File: src/rtl/layer_fetch_pkg.sv
// -----------------------------------------------------------------------------
// layer_fetch_pkg
// Shared types and constants for the layer fetch arbiter and its compositor.
//   state_t    : fetch controller states (IDLE, FETCH)
//   LF_ADDR_W  : default SRAM address width
//   LF_DATA_W  : default pixel width (4:4:4 RGB)
//   LF_KEY     : default chroma-key colour for sprite layers
//   LF_BLACK   : pixel driven when blanked or when no layer contributes
// -----------------------------------------------------------------------------
package layer_fetch_pkg;

  typedef enum logic {
    IDLE  = 1'b0,
    FETCH = 1'b1
  } state_t;

  localparam int          LF_ADDR_W = 17;
  localparam int          LF_DATA_W = 12;
  localparam logic [11:0] LF_KEY    = 12'h0f0;
  localparam logic [11:0] LF_BLACK  = 12'h000;

endpackage

File: src/rtl/layer_priority_mux.sv
// -----------------------------------------------------------------------------
// layer_priority_mux
// Combinational compositor: picks the topmost requested, non-transparent layer.
// The background (highest index) is never keyed. Blanking forces black.
// Ports:
//   i_cap      in  N_LAYERS*DATA_W  captured pixels, layer i at [i*DATA_W +: DATA_W]
//   i_req      in  N_LAYERS         per-layer request bits of the window
//   i_video_on in  1                visible-area flag of the window
//   o_pixel    out DATA_W           composited pixel
// -----------------------------------------------------------------------------
module layer_priority_mux
  import layer_fetch_pkg::*;
#(
  parameter int                N_LAYERS = 4,
  parameter int                DATA_W   = LF_DATA_W,
  parameter logic [DATA_W-1:0] KEY      = DATA_W'(LF_KEY)
) (
  input  logic [N_LAYERS*DATA_W-1:0] i_cap,
  input  logic [N_LAYERS-1:0]        i_req,
  input  logic                       i_video_on,
  output logic [DATA_W-1:0]          o_pixel
);

  logic w_found;

  always_comb begin
    o_pixel = DATA_W'(LF_BLACK);
    w_found = 1'b0;
    for (int i = 0; i < N_LAYERS - 1; i++) begin
      if (!w_found && i_req[i] && (i_cap[i*DATA_W +: DATA_W] != KEY)) begin
        o_pixel = i_cap[i*DATA_W +: DATA_W];
        w_found = 1'b1;
      end
    end
    if (!w_found && i_req[N_LAYERS-1]) begin
      o_pixel = i_cap[(N_LAYERS-1)*DATA_W +: DATA_W];
    end
    if (!i_video_on) begin
      o_pixel = DATA_W'(LF_BLACK);
    end
  end

endmodule

File: src/rtl/layer_fetch_arbiter.sv
// -----------------------------------------------------------------------------
// layer_fetch_arbiter
// Time-multiplexes one read-only SRAM port over N display layers and composites
// the fetched pixels. A pixel_tick snapshots all layer requests/addresses; each
// layer then gets one fixed read slot, and the composited pixel is presented
// with a one-cycle rgb_valid pulse N_LAYERS+2 cycles after the tick.
// Ports:
//   clk, reset_n  in   clock, synchronous active-low reset
//   pixel_tick    in   starts a fetch window (accepted in IDLE or on last slot)
//   video_on      in   visible-area flag, snapshotted with pixel_tick
//   layer_req     in   per-layer request
//   layer_addr    in   packed per-layer SRAM addresses
//   sram_en/addr  out  SRAM read strobe and address
//   sram_data     in   SRAM read data, one cycle after sram_en
//   rgb_out       out  composited pixel, held between valid pulses
//   rgb_valid     out  one-cycle pulse when rgb_out updates
//   overrun       out  sticky: tick arrived while a window was still issuing
// -----------------------------------------------------------------------------
module layer_fetch_arbiter
  import layer_fetch_pkg::*;
#(
  parameter int                N_LAYERS = 4,
  parameter int                ADDR_W   = LF_ADDR_W,
  parameter int                DATA_W   = LF_DATA_W,
  parameter logic [DATA_W-1:0] KEY      = DATA_W'(LF_KEY)
) (
  input  logic                       clk,
  input  logic                       reset_n,
  input  logic                       pixel_tick,
  input  logic                       video_on,
  input  logic [N_LAYERS-1:0]        layer_req,
  input  logic [N_LAYERS*ADDR_W-1:0] layer_addr,
  output logic                       sram_en,
  output logic [ADDR_W-1:0]          sram_addr,
  input  logic [DATA_W-1:0]          sram_data,
  output logic [DATA_W-1:0]          rgb_out,
  output logic                       rgb_valid,
  output logic                       overrun
);

  localparam int                SLOT_W = (N_LAYERS > 1) ? $clog2(N_LAYERS) : 1;
  localparam logic [SLOT_W-1:0] LAST   = SLOT_W'(N_LAYERS - 1);

  state_t              r_state, w_state_nxt;
  logic [SLOT_W-1:0]   r_slot, w_slot_nxt;
  logic                w_accept, w_issue, w_ovr_set;

  logic [N_LAYERS-1:0] r_snap_req;
  logic [ADDR_W-1:0]   r_snap_addr [N_LAYERS];
  logic                r_snap_vid;

  logic                r_vld_p1;
  logic [SLOT_W-1:0]   r_slot_p1;
  logic                r_req_p1;
  logic                r_vid_p1;

  logic [DATA_W-1:0]   r_cap [N_LAYERS];
  logic [N_LAYERS-1:0] r_cap_req;

  logic [N_LAYERS*DATA_W-1:0] w_cap_cmp;
  logic [N_LAYERS-1:0]        w_req_cmp;
  logic [DATA_W-1:0]          w_pixel;
  logic                       w_compose;

  always_ff @(posedge clk) begin
    if (!reset_n) begin
      r_state <= IDLE;
      r_slot  <= '0;
    end else begin
      r_state <= w_state_nxt;
      r_slot  <= w_slot_nxt;
    end
  end

  // The last slot doubles as an accept point so windows can run back to back.
  always_comb begin
    w_state_nxt = r_state;
    w_slot_nxt  = r_slot;
    w_accept    = 1'b0;
    w_issue     = 1'b0;
    w_ovr_set   = 1'b0;
    case (r_state)
      IDLE: begin
        if (pixel_tick) begin
          w_accept    = 1'b1;
          w_state_nxt = FETCH;
          w_slot_nxt  = '0;
        end
      end
      FETCH: begin
        w_issue = 1'b1;
        if (r_slot == LAST) begin
          w_slot_nxt = '0;
          if (pixel_tick) begin
            w_accept    = 1'b1;
            w_state_nxt = FETCH;
          end else begin
            w_state_nxt = IDLE;
          end
        end else begin
          w_slot_nxt = r_slot + SLOT_W'(1);
          w_ovr_set  = pixel_tick;
        end
      end
      default: begin
        w_state_nxt = IDLE;
        w_slot_nxt  = '0;
      end
    endcase
  end

  // Unrequested layers keep their slot but leave the SRAM idle.
  always_comb begin
    sram_en   = 1'b0;
    sram_addr = '0;
    if (w_issue) begin
      sram_en   = r_snap_req[r_slot];
      sram_addr = r_snap_addr[r_slot];
    end
  end

  // ---- snapshot / issue stage ----
  always_ff @(posedge clk) begin
    if (!reset_n) begin
      r_snap_req <= '0;
      r_snap_vid <= 1'b0;
      for (int i = 0; i < N_LAYERS; i++) r_snap_addr[i] <= '0;
      r_vld_p1   <= 1'b0;
      r_slot_p1  <= '0;
      r_req_p1   <= 1'b0;
      r_vid_p1   <= 1'b0;
      overrun    <= 1'b0;
    end else begin
      if (w_accept) begin
        r_snap_req <= layer_req;
        r_snap_vid <= video_on;
        for (int i = 0; i < N_LAYERS; i++) r_snap_addr[i] <= layer_addr[i*ADDR_W +: ADDR_W];
      end
      r_vld_p1  <= w_issue;
      r_slot_p1 <= r_slot;
      r_req_p1  <= w_issue & r_snap_req[r_slot];
      r_vid_p1  <= r_snap_vid;
      if (w_ovr_set) overrun <= 1'b1;
    end
  end

  // ---- capture stage ----
  // The last slot's data is bypassed straight into the compositor so the
  // pixel registers in the same cycle that capture lands. Request and video
  // flags travel with the slot, since the snapshot may already belong to the
  // next window by then.
  always_comb begin
    w_cap_cmp = '0;
    w_req_cmp = r_cap_req;
    for (int i = 0; i < N_LAYERS; i++) begin
      w_cap_cmp[i*DATA_W +: DATA_W] = r_cap[i];
      if (r_vld_p1 && (r_slot_p1 == SLOT_W'(i))) begin
        w_req_cmp[i] = r_req_p1;
        if (r_req_p1) w_cap_cmp[i*DATA_W +: DATA_W] = sram_data;
      end
    end
  end

  assign w_compose = r_vld_p1 && (r_slot_p1 == LAST);

  always_ff @(posedge clk) begin
    if (!reset_n) begin
      for (int i = 0; i < N_LAYERS; i++) r_cap[i] <= '0;
      r_cap_req <= '0;
    end else if (r_vld_p1) begin
      r_cap_req[r_slot_p1] <= r_req_p1;
      if (r_req_p1) r_cap[r_slot_p1] <= sram_data;
    end
  end

  layer_priority_mux #(
    .N_LAYERS (N_LAYERS),
    .DATA_W   (DATA_W),
    .KEY      (KEY)
  ) u_mux (
    .i_cap      (w_cap_cmp),
    .i_req      (w_req_cmp),
    .i_video_on (r_vid_p1),
    .o_pixel    (w_pixel)
  );

  // ---- compose / output stage ----
  always_ff @(posedge clk) begin
    if (!reset_n) begin
      rgb_out   <= '0;
      rgb_valid <= 1'b0;
    end else begin
      rgb_valid <= w_compose;
      if (w_compose) rgb_out <= w_pixel;
    end
  end

endmodule

File: config.mk
export PLATFORM = ihp-sg13g2
export DESIGN_NAME = layer_fetch_arbiter
export DESIGN_NICKNAME = d
export VERILOG_FILES = /design/src/rtl/layer_fetch_pkg.sv /design/src/rtl/layer_priority_mux.sv /design/src/rtl/layer_fetch_arbiter.sv
export SDC_FILE = /design/constraint.sdc
export NUM_CORES = 1
export LEC_CHECK = 0
export ABC_CLOCK_PERIOD_IN_PS = 1700
export BUFFER_PORTS_ARGS = -buffer_cell sg13g2_buf_1
export CORE_MARGIN = 18
export CORE_UTILIZATION = 50
export CTS_CLUSTER_DIAMETER = 60
export DETAILED_ROUTE_END_ITERATION = 7
export PLACE_DENSITY = 0.84
export SETUP_SLACK_MARGIN = 0.1
export SYNTH_ARGS = -nofsm -noshare
export SYNTH_HDL_FRONTEND = slang
export SYNTH_SLANG_ARGS = --single-unit
File: constraint.sdc
create_clock -name clk -period 1.7 [get_ports clk]
set_input_delay 0.255 -clock clk [delete_from_list [all_inputs] [get_ports clk]]
set_output_delay 0.255 -clock clk [all_outputs]
set_load 0.05 [all_outputs]
File: ihp-sg13g2_excerpts/config.mk
# From ihp-sg13g2/config.mk (excerpt)
# The design's config.mk overrides what is set with ?=.
export DONT_USE_CELLS += \
sg13g2_lgcp_1 \
sg13g2_sighold \
sg13g2_slgcp_1 \
sg13g2_dfrbp_2
export CORE_MARGIN ?= 17.5
export PLACE_DENSITY ?= 0.65
export MIN_ROUTING_LAYER    ?= Metal2
export MAX_ROUTING_LAYER    ?= Metal5
File: ihp-sg13g2_excerpts/tech.lef
# From ihp-sg13g2/lef/sg13g2_tech.lef (excerpt)
LAYER Metal1
  TYPE ROUTING ;
  DIRECTION HORIZONTAL ;
  PITCH 0.42 ;
  WIDTH 0.16 ;
END Metal1
LAYER Metal2
  TYPE ROUTING ;
  DIRECTION VERTICAL ;
  PITCH 0.48 ;
  WIDTH 0.20 ;
END Metal2
LAYER Metal3
  TYPE ROUTING ;
  DIRECTION HORIZONTAL ;
  PITCH 0.42 ;
  WIDTH 0.20 ;
END Metal3
LAYER Metal4
  TYPE ROUTING ;
  DIRECTION VERTICAL ;
  PITCH 0.48 ;
  WIDTH 0.20 ;
END Metal4
LAYER Metal5
  TYPE ROUTING ;
  DIRECTION HORIZONTAL ;
  PITCH 0.42 ;
  WIDTH 0.20 ;
END Metal5
# From ihp-sg13g2/lef/sg13g2_stdcell.lef (excerpt)
SITE CoreSite
  CLASS CORE ;
  SIZE 0.48 BY 3.78 ;
END CoreSite
File: ihp-sg13g2_excerpts/setRC.tcl
# From ihp-sg13g2/setRC.tcl (excerpt)
# Resistance in kohm and capacitance in pF, per um of wire. Final timing uses extracted values instead.
set_layer_rc -layer Metal2 -resistance 2.53519E-03 -capacitance 1.69121E-04
set_layer_rc -layer Metal3 -resistance 1.54329E-03 -capacitance 1.82832E-04
set_layer_rc -layer Metal4 -resistance 6.31424E-04 -capacitance 1.66454E-04
set_layer_rc -layer Metal5 -resistance 6.84051E-04 -capacitance 8.57431E-05
set_wire_rc -signal -resistance 2.07259E-03 -capacitance 1.73072E-04
set_wire_rc -clock -resistance 2.48603E-03 -capacitance 1.44812E-04
File: ihp-sg13g2_excerpts/cells.lib
/* Excerpt of the cell library that the flow read, with its values unchanged. Cells: for some kinds
   of gate, the type with the most total area after synthesis of the first run. Some cells of the
   worst setup path after synthesis of the first run are included. Some of that path's arcs have
   their delay table, in full. Where several tables fit an arc's edges, the slowest sets its delay;
   tables that set no delay on this path are left out. Other cells, attributes and tables are
   omitted. */
/* ihp-sg13g2/lib/sg13g2_stdcell_typ_1p20V_25C.lib */
library (sg13g2_stdcell_typ_1p20V_25C) {
  delay_model : table_lookup;
  capacitive_load_unit (1,pf);
  leakage_power_unit : "1pW";
  time_unit : "1ns";
  voltage_unit : "1V";
  nom_temperature : 25;
  nom_voltage : 1.2;
  operating_conditions (sg13g2_stdcell_typ_1p20V_25C) {
    process : 1;
    temperature : 25;
    voltage : 1.2;
  }
  lu_table_template (TIMING_DELAY_7x7ds1) {
    variable_1 : input_net_transition;
    variable_2 : total_output_net_capacitance;
  }
  cell (sg13g2_a22oi_1) {
    area : 10.8486;
    cell_leakage_power : 138.865;
    pin (Y) {
      direction : "output";
      function : "!((A1*A2)+(B1*B2))";
    }
    pin (A1) {
      direction : "input";
      capacitance : 0.00310361;
    }
    pin (A2) {
      direction : "input";
      capacitance : 0.00309569;
    }
    pin (B1) {
      direction : "input";
      capacitance : 0.00303787;
    }
    pin (B2) {
      direction : "input";
      capacitance : 0.00301539;
    }
  }
  cell (sg13g2_and2_1) {
    area : 9.072;
    cell_leakage_power : 137.61;
    pin (X) {
      direction : "output";
      function : "(A*B)";
    }
    pin (A) {
      direction : "input";
      capacitance : 0.00254256;
    }
    pin (B) {
      direction : "input";
      capacitance : 0.00253612;
    }
  }
  cell (sg13g2_buf_1) {
    area : 7.2576;
    pin (X) {
      direction : "output";
      function : "A";
      timing () {
        related_pin : "A";
        timing_sense : positive_unate;
        timing_type : combinational;
        cell_rise (TIMING_DELAY_7x7ds1) {
          index_1 ("0.0186, 0.0966, 0.174, 0.3294, 0.6408, 1.263, 2.5074");
          index_2 ("0.001, 0.0234, 0.039, 0.0648, 0.108, 0.18, 0.3");
          values ( \
            "0.0497009, 0.115315, 0.158891, 0.230819, 0.350969, 0.551218, 0.884669", \
            "0.0829743, 0.149228, 0.192875, 0.26469, 0.385024, 0.585176, 0.91895", \
            "0.103788, 0.170779, 0.214343, 0.286279, 0.406452, 0.606907, 0.940268", \
            "0.132908, 0.202704, 0.246186, 0.317797, 0.437829, 0.63809, 0.971759", \
            "0.172056, 0.249008, 0.292117, 0.363637, 0.483223, 0.683356, 1.01661", \
            "0.224761, 0.315172, 0.358203, 0.429152, 0.5489, 0.747993, 1.08054", \
            "0.295565, 0.406667, 0.45348, 0.525325, 0.64542, 0.845755, 1.1786" \
          );
        }
      }
    }
    pin (A) {
      direction : "input";
      capacitance : 0.00226339;
    }
  }
  cell (sg13g2_dfrbpq_1) {
    area : 48.9888;
    cell_leakage_power : 510.516;
    pin (Q) {
      direction : "output";
      function : "IQ";
      timing () {
        related_pin : "CLK";
        timing_sense : non_unate;
        timing_type : rising_edge;
        cell_rise (TIMING_DELAY_7x7ds1) {
          index_1 ("0.0186, 0.0966, 0.174, 0.3294, 0.6408, 1.263, 2.5074");
          index_2 ("0.001, 0.0234, 0.039, 0.0648, 0.108, 0.18, 0.3");
          values ( \
            "0.156312, 0.221556, 0.264872, 0.336742, 0.456284, 0.655461, 0.98727", \
            "0.193883, 0.259702, 0.303134, 0.374646, 0.494267, 0.693571, 1.02603", \
            "0.219552, 0.28525, 0.328671, 0.400172, 0.519756, 0.718981, 1.05283", \
            "0.258003, 0.323679, 0.367198, 0.438686, 0.558207, 0.75734, 1.0894", \
            "0.313349, 0.378983, 0.422406, 0.494019, 0.613563, 0.812697, 1.14462", \
            "0.389671, 0.455303, 0.498808, 0.570266, 0.689911, 0.889149, 1.22102", \
            "0.492522, 0.55849, 0.601935, 0.673454, 0.793027, 0.992345, 1.32417" \
          );
        }
      }
    }
    pin (CLK) {
      direction : "input";
      capacitance : 0.00276968;
    }
    pin (D) {
      direction : "input";
      capacitance : 0.00141962;
    }
    pin (RESET_B) {
      direction : "input";
      capacitance : 0.00508666;
    }
    ff (IQ,IQN) {
      clear : "RESET_B'";
      clocked_on : "CLK";
      next_state : "D";
    }
  }
  cell (sg13g2_inv_1) {
    area : 5.4432;
    cell_leakage_power : 63.0032;
    pin (Y) {
      direction : "output";
      function : "!(A)";
    }
    pin (A) {
      direction : "input";
      capacitance : 0.00286745;
    }
  }
  cell (sg13g2_mux4_1) {
    area : 38.1024;
    cell_leakage_power : 464.975;
    pin (X) {
      direction : "output";
      function : "(A0*(!S0*!S1))+(A1*(S0*!S1))+(A2*(!S0*S1))+(A3*(S0*S1))";
      timing () {
        related_pin : "S0";
        timing_sense : negative_unate;
        timing_type : combinational;
        when : "(A2 * !A3 * S1)";
        cell_fall (TIMING_DELAY_7x7ds1) {
          index_1 ("0.0186, 0.0966, 0.174, 0.3294, 0.6408, 1.263, 2.5074");
          index_2 ("0.001, 0.0234, 0.039, 0.0648, 0.108, 0.18, 0.3");
          values ( \
            "0.194835, 0.275779, 0.316005, 0.376246, 0.473544, 0.633285, 0.898353", \
            "0.234428, 0.315231, 0.355565, 0.416041, 0.513167, 0.672991, 0.938279", \
            "0.259685, 0.3404, 0.380296, 0.440952, 0.538142, 0.697789, 0.963171", \
            "0.296848, 0.377372, 0.417106, 0.477745, 0.574825, 0.734406, 0.999884", \
            "0.352369, 0.433161, 0.472763, 0.533236, 0.630368, 0.789764, 1.05485", \
            "0.432988, 0.514317, 0.554269, 0.61458, 0.711835, 0.871289, 1.13639", \
            "0.545097, 0.628162, 0.66899, 0.729649, 0.827378, 0.987331, 1.25271" \
          );
        }
      }
    }
    pin (A0) {
      direction : "input";
      capacitance : 0.0027824;
    }
    pin (A1) {
      direction : "input";
      capacitance : 0.00275974;
    }
    pin (A2) {
      direction : "input";
      capacitance : 0.00278105;
    }
    pin (A3) {
      direction : "input";
      capacitance : 0.00284281;
    }
    pin (S0) {
      direction : "input";
      capacitance : 0.00824878;
    }
    pin (S1) {
      direction : "input";
      capacitance : 0.00501805;
    }
  }
}
Use of the excerpt's cells after synthesis of the first run.
Cells by type: dfrbpq_1 (count 149, total area 7299.3 um2); a22oi_1 (count 90, total area 976.4 um2); mux4_1 (count 18, total area 685.8 um2); inv_1 (count 107, total area 582.4 um2); and2_1 (count 55, total area 499.0 um2); buf_1 (count 53, total area 384.7 um2); types not in the excerpt (33) (count 284, total area 3144.4 um2); all cells (count 756, total area 13571.9 um2).

Slew, load and delay along the worst setup path after synthesis of the first run. Ideal clock, no wire load.

Path type: register -> output. Launch clock arrival: 0.0000 ns.

Arc by arc: dfrbpq_1 (timing arc CLK to Q, edges rise to rise, input slew 0.0000 ns, fanout 1, load 0.0023 pF, cell delay 0.1511 ns); buf_1 (timing arc A to X, edges rise to rise, input slew 0.0221 ns, fanout 8, load 0.0711 pF, cell delay 0.2499 ns); buf_1 (timing arc A to X, edges rise to rise, input slew 0.2962 ns, fanout 10, load 0.0983 pF, cell delay 0.4042 ns); mux4_1 (timing arc S0 to X, edges rise to fall, input slew 0.4065 ns, fanout 1, load 0.0025 pF, cell delay 0.3159 ns); and2_1 (timing arc B to X, edges fall to fall, input slew 0.0450 ns, fanout 1, load 0.0500 pF, cell delay 0.1902 ns).

Arrival: 1.3114 ns. Required time: 1.4450 ns. Slack: 0.1336 ns.

==> results of run 1 <==
## state kept, by name, indices dropped and copies added (netlist names), 2 cells and up, named ones only
name and cells:
r_snap_req 4, r_snap_addr 68, rgb_out 12, r_slot_p1 2, r_cap 48, r_cap_req 4
r_slot 2
## area by class of cell
type	count	area (um^2)	share of cell area [%]
Timing Repair Buffer	222	1810	10.5
Clock buffer	49	1500	8.72
Clock inverter	11	59.9	0.347
Multi-Input combinational cell	425	4890	28.3
Tie cell	149	1080	6.27
Sequential cell	149	7300	42.3
Inverter	109	601	3.48
## placed cells by master, fill, tap and decap left out, drive strengths merged
| master | count |
|---|---|
| a21o | 9 |
| a21oi | 17 |
| a221oi | 8 |
| a22oi | 90 |
| and2 | 56 |
| and3 | 6 |
| buf | 271 |
| dfrbpq | 149 |
| inv | 120 |
| mux2 | 31 |
| mux4 | 18 |
| nand2 | 44 |
| nand2b | 8 |
| nand3 | 40 |
| nand3b | 3 |
| nand4 | 5 |
| nor2 | 22 |
| nor2b | 5 |
| nor3 | 2 |
| nor4 | 9 |
| o21ai | 47 |
| or2 | 5 |
| tiehi | 149 |
## logic make-up after synthesis
kind of cell / Yosys count / synth area share, %
DFF: 149 / 53.8
muxes: 49 / 9.21
AOI/OAI and AO/OA: 171 / 13.2
and+or+nand+nor: 205 / 13.5
other: 1 / 0.0535
buffers and inverters: 181 / 10.3
## power by group
part | total (W) | switching (W) | internal (W)
clock | 0.00406 | 0.00125 | 0.00281
combinational | 0.000445 | 0.000265 | 0.000180
sequential | 0.00494 | 0.0000509 | 0.00489
total | 0.00945 | 0.00157 | 0.00788
## through the flow
step | std cells | hold WS [ns]
detailed placement | 1051 | 0.274
CTS | 1111 | 0.0390
global route | 1114 | 0.0305
floorplan | 904 | 0.256
finish | 1114 | 0.0626
global placement | 1051 | 0.272
## routing by layer
metal	vias to the layer above	part of all wire, %	GRT usage (%)
Metal4	10	8.6	0.859
Metal2	2963	50	26.6
Metal1	3282	-	-
Metal5	-	0.23	0
Metal3	343	41	15.1
## tightest hold or removal path, cell delays in order
cell     delay, ns
buf_1         0.05
a22oi_1       0.06
inv_1         0.03
## path summary, 6_finish.rpt
path                                         startpoint                          endpoint  slack, ns  cells after the start
worst min-delay path                     layer_addr[67]  r_snap_addr[3][16]$_SDFFCE_PN0P_       0.06                      3
worst min register to register  r_snap_vid$_SDFFE_PN0P_               r_vid_p1$_SDFF_PN0_       0.28                      1
worst max-delay path                r_req_p1$_SDFF_PN0_           rgb_out[8]$_SDFFE_PN0P_       0.17                      8
worst max register to register      r_req_p1$_SDFF_PN0_           rgb_out[8]$_SDFFE_PN0P_       0.17                      8
## timing repair
item	in CTS	in global routing
hold endpoints to repair	0	0
gates resized for setup	6	16
setup buffers	0	3
pin swaps	0	3
setup endpoints to repair	15	22
gates cloned	0	0
==> metrics.csv, run 1 <==
metric,value,unit
CTS Sinks,149,
Bufs and invs on worst path,1,
fin crit share,89.9,%
crit-path leading delay family,compound AO/OA/AOI/OAI gates,
Util after Layout,64.6,%
die height,201,um
Max-Cap Viols,0,
DIE AREA,40300,um^2
Yosys warning count,1,
"critical path fanouts, max",8,
DR vias,6598,
"area leader, netlist",dfrbpq_1,
ys flop type,dfrbpq_1,
CTS tree,built,
"Slew Viols, Final",0,
Metal4 Routed Length,2.60,mm
share of cells above drive strength 1,8.62,%
drt drc,0,
P per Cell Area,548,nW/um^2
die extent in x,201,um
nets,1193,
Post-Syn Instances,756,
required time of the critical path,1.94,ns
Clock Skew,0.00705,ns
Total Routed Length,30.3,mm
element type at the critical path end,register,
Peak VDD IR,5.09,mV
Critical Setup Path Class,reg -> reg,
CP cell instances,"and2_2, and2_2, mux2_1, a21o_1, buf_1, o21ai_1, a21o_1, nand3_1",
Worst-path clk slew,0.03,ns
outcome,finished with violations,
per-cell routed wire length,27.2,um
top-area cell type share of the netlist area,53.8,%
max_slew headroom,85.2,%
Hold Crit Class,in -> reg,
H-tree depth,5,
cell with the most instances after synthesis,dfrbpq_1,
#FFs+latches synth,149,
Worst Path Arrival,1.77,ns
failing checks,max-fanout violations,
placed cell areas,15600,um^2
Worst-Margin Slew,0.371,ns
GPL Wtd Cong,0.557,
Syn Area/Cell,18.0,um^2
TritonRoute pass-1 iters,5,
vias in the first global route,6640,
Worst path max stage delay,0.23,ns
initial antenna violation count,0,
first-pass GRT wire length,46.9,mm
synth top area cells,"dfrbpq_1 (54%), a22oi_1 (7.2%), mux4_1 (5.1%)",
largest net degree at the start of global routing,17,
drt via density,5.92,
Clock Latency Late Sink,0.37,ns
Port Buffers,119,
TritonCTS Buffers,49,
IO Pins,120,
Metal3 wire len,12.3,mm
Fmax,654,MHz
dpl ws,0.0792,ns
GRT Overall Usage,10.3,%
Clock Path Buffers,3,
DRT Metal2 WL,15.3,mm
# diodes,0,
core area,26700,um^2
CP max-delay cell,dfrbpq_1,
final instance area,17200,um^2
Synth top cells by count,"dfrbpq_1 (149), inv_1 (107), a22oi_1 (90)",
detailed placement HPWL,22.4,mm
Fillers,1249,
"Power, Total",0.00945,W
share of the yosys chip area belonging to registers,53.8,%
DRT antenna net count,0,
pins over their fanout limit,1,
CP Launch Type,register,
n_taps,0,
Cell variety after synth,39,
synth-to-layout area growth,27.1,%
Setup WS post-layout,0.171,ns
RSZ-0062 raised after global routing,false,
Root Driver,buf_8,
# rows,43,
GR Overflow Total,0,
cell area after synthesis,13600,um^2
final hold violations,0,
"Hold-fix buffers, CTS",0,
Sum Neg Setup Slack,0,ns
final worst path period need,1.53,ns
Leak Pwr,709,nW
initial drt markers,486,
initial core utilization,50.9,%
Finish-stage setup viols,0,
No activity file was read; power rests on OpenSTA's default activity.
==> inputs of run 2 (changes only) <==
--- a/config.mk
+++ b/config.mk
@@ -7,11 +7,13 @@
 export LEC_CHECK = 0
 export ABC_CLOCK_PERIOD_IN_PS = 1700
 export BUFFER_PORTS_ARGS = -buffer_cell sg13g2_buf_1
+export CELL_PAD_IN_SITES_DETAIL_PLACEMENT = 1
+export CELL_PAD_IN_SITES_GLOBAL_PLACEMENT = 2
 export CORE_MARGIN = 18
-export CORE_UTILIZATION = 50
+export CORE_UTILIZATION = 39
 export CTS_CLUSTER_DIAMETER = 60
 export DETAILED_ROUTE_END_ITERATION = 7
-export PLACE_DENSITY = 0.84
+export PLACE_DENSITY = 0.93
 export SETUP_SLACK_MARGIN = 0.1
 export SYNTH_ARGS = -nofsm -noshare
 export SYNTH_HDL_FRONTEND = slang
==> metrics.csv, run 2 (synthesis results as in run 1) <==
metric,value,unit,change
final hold violations,0,,unchanged
outcome,finished with violations,,
Port Buffers,119,,unchanged
Biggest register,r_snap_addr,,
required time of the critical path,1.94,ns,about the same
Hold Crit Class,in -> reg,,
"most common cell after layout, fill and taps aside",buf_1,,
die height,223,um,+11%
Leak Pwr,1060,nW,+49%
drt via density,5.68,,-4.1%
Clock Path Buffers,3,,unchanged
DIE AREA,49500,um^2,+23%
largest net degree at the start of global routing,17,,unchanged
Worst-Margin Slew,0.369,ns,-0.00228 ns
GR Overflow Total,0,,unchanged
failing checks,max-fanout violations,,
drt drc,0,,unchanged
synth-to-layout area growth,28.0,%,
number of flip-flops in the largest register,68,,unchanged
"Slew Viols, Final",0,,unchanged
gr busiest metal,Metal2,,
Util after Layout,50.4,%,-14 points
most frequent cells in the layout,"buf_1 (169), tiehi (149), dfrbpq_1 (146)",,
CP cell instances,"and2_2, and2_1, buf_2, buf_1, mux2_1, nor2_1, nor2_1, o21ai_1, nand3_1",,
first-pass GRT wire length,49.6,mm,+5.7%
Finish-stage setup viols,0,,unchanged
Worst path max stage delay,0.26,ns,+0.03 ns
Fmax,652,MHz,-0.24%
share of cells above drive strength 1,10.0,%,+1.4 points
TritonCTS Buffers,49,,unchanged
core area,34500,um^2,+29%
Peak VDD IR,22.1,mV,+340%
initial antenna violation count,0,,unchanged
nets,1186,,-0.59%
H-tree depth,5,,unchanged
grt Metal2 use,22.7,%,-3.9 points
Worst-path clk slew,0.03,ns,about the same
Metal3 usage,13.6,%,-1.5 points
crit path launch,r_req_p1$_SDFF_PN0_,,
initial drt markers,239,,-51%
Most common cell on crit path,nor2_1,,
"critical path fanouts, max",8,,unchanged
CP Launch Type,register,,
DR vias,6288,,-4.7%
Setup WS post-layout,0.167,ns,-0.00371 ns
Hold Path End,r_snap_addr[0][13]$_SDFFCE_PN0P_,,
IO Pins,120,,unchanged
P per Cell Area,545,nW/um^2,-0.47%
RSZ-0062 raised after global routing,true,,
Root Driver,buf_8,,
Sum Neg Setup Slack,0,ns,unchanged
"Hold-fix buffers, CTS",0,,unchanged
reg-to-reg startpoint,r_req_p1$_SDFF_PN0_,,
GRT Overall Usage,8.88,%,-1.4 points
vias in the first global route,6830,,+2.9%
CP max-delay cell,dfrbpq_1,,
Clock Skew,0.0123,ns,+0.00530 ns
DRT antenna net count,0,,unchanged
n_taps,0,,unchanged
GPL Wtd Cong,0.538,,-3.4%
# diodes,0,,unchanged
R2R Setup Slk,0.17,ns,about the same
Hold Startpoint,layer_addr[13],,
detailed placement HPWL,25.1,mm,+12%
Critical Setup Path Class,reg -> reg,,
CTS Sinks,149,,unchanged
Max-Cap Viols,0,,unchanged
pins over their fanout limit,1,,unchanged
max_slew headroom,85.3,%,+0.091 points
dpl ws,0.0751,ns,-0.00408 ns
R2R depth,9,,+1
initial core utilization,39.4,%,-12 points
routing usage on Metal4,0.160,%,-0.70 points
die extent in x,223,um,+11%
element type at the critical path end,register,,
fin crit share,90.2,%,+0.22 points
# rows,49,,+14%
reg-to-reg endpoint,rgb_out[6]$_SDFFE_PN0P_,,
Total Routed Length,32.3,mm,+6.6%
TritonRoute pass-1 iters,4,,-1
CTS tree,built,,
final worst path period need,1.53,ns,+0.00371 ns
Clock Latency Late Sink,0.37,ns,about the same
Hold Crit Depth,3,,unchanged
per-cell routed wire length,29.2,um,+7.2%
Hold Slack,0.0567,ns,-0.00581 ns
Worst Path Arrival,1.77,ns,about the same
largest registers,"r_snap_addr (68), r_cap (48), rgb_out (12)",,
## run 2: power by group
group / internal [W] / switching (W)
registers: 0.00489 / 0.0000492
logic: 0.000195 / 0.000265
clock network: 0.00281 / 0.00127
## run 2: layer usage
layer / up-vias / wire length [um]
Metal5: - / 0
Metal4: 0 / 742
Metal3: 106 / 13700
Metal2: 2908 / 17800
Metal1: 3274 / -
## run 2: worst max-delay path by stage
stage | endpoint | slack [ns] | cells past startpoint
after floorplan | sram_addr[10] | 0.13 | 4
after global placement | rgb_out[8]$_SDFFE_PN0P_ | 0.12 | 9
after detailed placement | rgb_out[6]$_SDFFE_PN0P_ | 0.08 | 9
after CTS | sram_addr[5] | 0.09 | 4
after global routing | rgb_out[6]$_SDFFE_PN0P_ | 0.06 | 10
final | rgb_out[6]$_SDFFE_PN0P_ | 0.17 | 9
## run 2: cell type report
| class | count | area, um^2 |
|---|---|---|
| clock buffer | 49 | 1500 |
| clock inverter | 11 | 59.9 |
| fill | 2367 | 17100 |
| inverter | 109 | 601 |
| multi-input combinational | 425 | 4880 |
| sequential | 149 | 7300 |
| tie | 149 | 1080 |
| timing repair buffer | 215 | 1950 |
## run 2: repair_timing
item | 4_1_cts | 5_1_grt
setup endpoints to repair | 17 | 23
resized for setup | 12 | 8
setup buffers | 0 | 3
pin swaps | 0 | 9
cloned | 0 | 0
## run 2: through the flow
stage,cells,total power [W],cell area (um^2)
CTS,1104,0.00948,17300
floorplan,904,0.00525,14600
global placement,1044,0.00541,15700
global route,1107,0.00973,17400
finish,1107,0.00947,17400
detailed placement,1044,0.00542,15700
## run 2: worst max-delay path: cells and delay by family, from the launching register on
kind | cells | cell delay (ns)
buffers and inverters | 2 | 0.35
AOI/OAI and AO/OA | 1 | 0.06
DFF | 1 | 0.26
muxes | 1 | 0.20
and+or+nand+nor | 5 | 0.55
==> inputs of run 3 (changes only) <==
--- a/config.mk
+++ b/config.mk
@@ -13,7 +13,7 @@
 export CORE_UTILIZATION = 39
 export CTS_CLUSTER_DIAMETER = 60
 export DETAILED_ROUTE_END_ITERATION = 7
-export PLACE_DENSITY = 0.93
+export PLACE_DENSITY = 0.82
 export SETUP_SLACK_MARGIN = 0.1
 export SYNTH_ARGS = -nofsm -noshare
 export SYNTH_HDL_FRONTEND = slang
==> metrics.csv, run 3 (synthesis results as in run 1) <==
metric,value,unit,change
Critical Setup Path Class,reg -> out,,
Clock Path Buffers,3,,unchanged
crit-path leading delay family,buffers and inverters,,
Peak VDD IR,5.28,mV,-76%
drt drc,0,,unchanged
H-tree depth,5,,unchanged
Clock Skew,0.00705,ns,-0.00530 ns
CP cell instances,"buf_8, mux4_1, and2_1, buf_1",,
GRT Overall Usage,8.48,%,-0.41 points
die height,223,um,unchanged
TritonCTS Buffers,49,,unchanged
Root Driver,buf_8,,
DIE AREA,49500,um^2,unchanged
"Hold-fix buffers, CTS",0,,unchanged
element type at the critical path end,output port,,
Int Pwr,0.00788,W,-0.18%
Total Routed Length,31.4,mm,-2.8%
Reg power frac,52.2,%,about the same
core area,34500,um^2,unchanged
DRT antenna net count,0,,unchanged
GR Overflow Total,0,,unchanged
Worst-path clk slew,0.03,ns,about the same
largest net degree at the start of global routing,17,,unchanged
Fillers,2336,,-1.3%
DR vias,6178,,-1.7%
fin crit share,87.8,%,-2.3 points
# diodes,0,,unchanged
Logic pwr share,4.6,%,-0.3 points
RSZ-0062 raised after global routing,false,,
initial core utilization,39.4,%,unchanged
TritonRoute pass-1 iters,4,,unchanged
Metal3 wire len,13.6,mm,-1.0%
final hold violations,0,,unchanged
GPL Wtd Cong,0.539,,+0.15%
Hold Crit Class,in -> reg,,
"most common cell after layout, fill and taps aside",buf_1,,
largest registers,"r_snap_addr (68), r_cap (48), rgb_out (12)",,
per-cell routed wire length,28.2,um,-3.5%
pins over their fanout limit,1,,unchanged
Worst Path Arrival,1.24,ns,-0.53 ns
die extent in x,223,um,unchanged
switch share,16.6,%,-0.10 points
DRT Metal2 WL,17.2,mm,-3.6%
required time of the critical path,1.44,ns,-0.50 ns
outcome,finished with violations,,
Biggest register,r_snap_addr,,
CP Launch Type,register,,
Clock Latency Late Sink,0.37,ns,about the same
first-pass GRT wire length,47.4,mm,-4.4%
vias in the first global route,6665,,-2.4%
drt via density,5.54,,-2.5%
nets,1194,,+0.67%
Max-Cap Viols,0,,unchanged
clock power share,43.1,%,about the same
Fmax,670,MHz,+2.6%
CTS Sinks,149,,unchanged
Worst path max stage delay,0.24,ns,-0.02 ns
NetSw,0.00157,W,-0.91%
initial drt markers,263,,+10%
Metal4 Routed Length,616,um,-17%
"Slew Viols, Final",0,,unchanged
R2R Setup Slk,0.22,ns,+0.05 ns
Util after Layout,50.2,%,-0.18 points
Finish-stage setup viols,0,,unchanged
synth-to-layout area growth,27.6,%,
Bufs and invs on worst path,2,,unchanged
CP max-delay cell,dfrbpq_2,,
CTS tree,built,,
initial antenna violation count,0,,unchanged
final worst path period need,1.49,ns,-0.0392 ns
IO Pins,120,,unchanged
max_slew headroom,88.6,%,+3.4 points
P per Cell Area,545,nW/um^2,about the same
detailed placement HPWL,24.6,mm,-1.8%
Worst-Margin Slew,0.285,ns,-0.0842 ns
n_taps,0,,unchanged
most frequent cells in the layout,"buf_1 (191), tiehi (149), dfrbpq_1 (145)",,
Leak Pwr,1070,nW,+0.55%
"critical path fanouts, max",7,,-1
failing checks,max-fanout violations,,
share of cells above drive strength 1,8.88,%,-1.1 points
Port Buffers,119,,unchanged
# rows,49,,unchanged
number of flip-flops in the largest register,68,,unchanged
Sum Neg Setup Slack,0,ns,unchanged
-- run 3: changes by cell type in the layout (fill, tap and decap cells not counted) --
cell      change
buf_1        +22
buf_2         -6
buf_4         -4
buf_8         -3
a21oi_1       -1
a21oi_2       +1
buf_16        -1
dfrbpq_1      -1
dfrbpq_2      +1
-- run 3: final cells by class --
type | count | area (um^2) | area share (%)
flip-flops and latches | 149 | 7310 | 42.2
multi-input cells | 425 | 4890 | 28.2
repair buffers | 223 | 1880 | 10.8
clock buffers | 49 | 1500 | 8.69
tie cells | 149 | 1080 | 6.24
inverters | 109 | 601 | 3.47
clock inverters | 11 | 59.9 | 0.346
-- run 3: final timing paths --
kind / startpoint / to / cells after the start
min reg2reg: r_snap_vid$_SDFFE_PN0P_ / r_vid_p1$_SDFF_PN0_ / 1
max reg2reg: r_cap[1][8]$_SDFFCE_PN0P_ / rgb_out[4]$_SDFFE_PN0P_ / 9
max: register / sram_addr[0] / 4
min: layer_addr[20] / r_snap_addr[1][3]$_SDFFCE_PN0P_ / 3
-- run 3: per-stage QoR --
step / std cells / power [W] / hold WS, ns / area [um^2] / worst slack (ns)
6_report: 1115 / 0.00945 / 0.0598 / 17300 / 0.207
5_1_grt: 1115 / 0.00973 / 0.0236 / 17300 / 0.102
4_1_cts: 1107 / 0.00949 / 0.0380 / 17200 / 0.0577
3_5_place_dp: 1046 / 0.00540 / 0.281 / 15600 / 0.0521
3_3_place_gp: 1046 / 0.00539 / 0.281 / 15600 / 0.142
2_1_floorplan: 904 / 0.00525 / 0.256 / 14600 / 0.134
-- run 3: worst register-to-register path, stage by stage (launching register included) --
cell and delay, ns:
dfrbpq_1 0.17, nand2b_1 0.11, nor4_2 0.19, nand4_1 0.19
buf_1 0.12, buf_1 0.09, a21oi_2 0.13, o21ai_1 0.11
o21ai_1 0.16, nand3_1 0.09
-- run 3: metal layers --
metal / up-vias / global-route usage (%) / part of all wire [%]
Metal5: - / 0 / 0
Metal1: 3282 / - / -
Metal2: 2818 / 21.8 / 55
Metal3: 78 / 13.0 / 43
Metal4: 0 / 0.0621 / 2.0
-- run 3: repair_timing --
| action | CTS | global route |
|---|---|---|
| setup endpoints to repair | 24 | 29 |
| pin swaps | 1 | 2 |
| setup buffers | 1 | 8 |
| endpoints found under the hold margin | 0 | 0 |
| gates cloned | 0 | 0 |
| resized for setup | 8 | 12 |
-- run 3: power by group through the flow --
stage	logic [W]	registers, W	clock network [W]
5_1_grt	0.000483	0.00494	0.00431
6_report	0.000437	0.00494	0.00407
2_1_floorplan	0.000293	0.00495	0
4_1_cts	0.000429	0.00493	0.00413
3_3_place_gp	0.000419	0.00497	0
3_5_place_dp	0.000425	0.00497	0
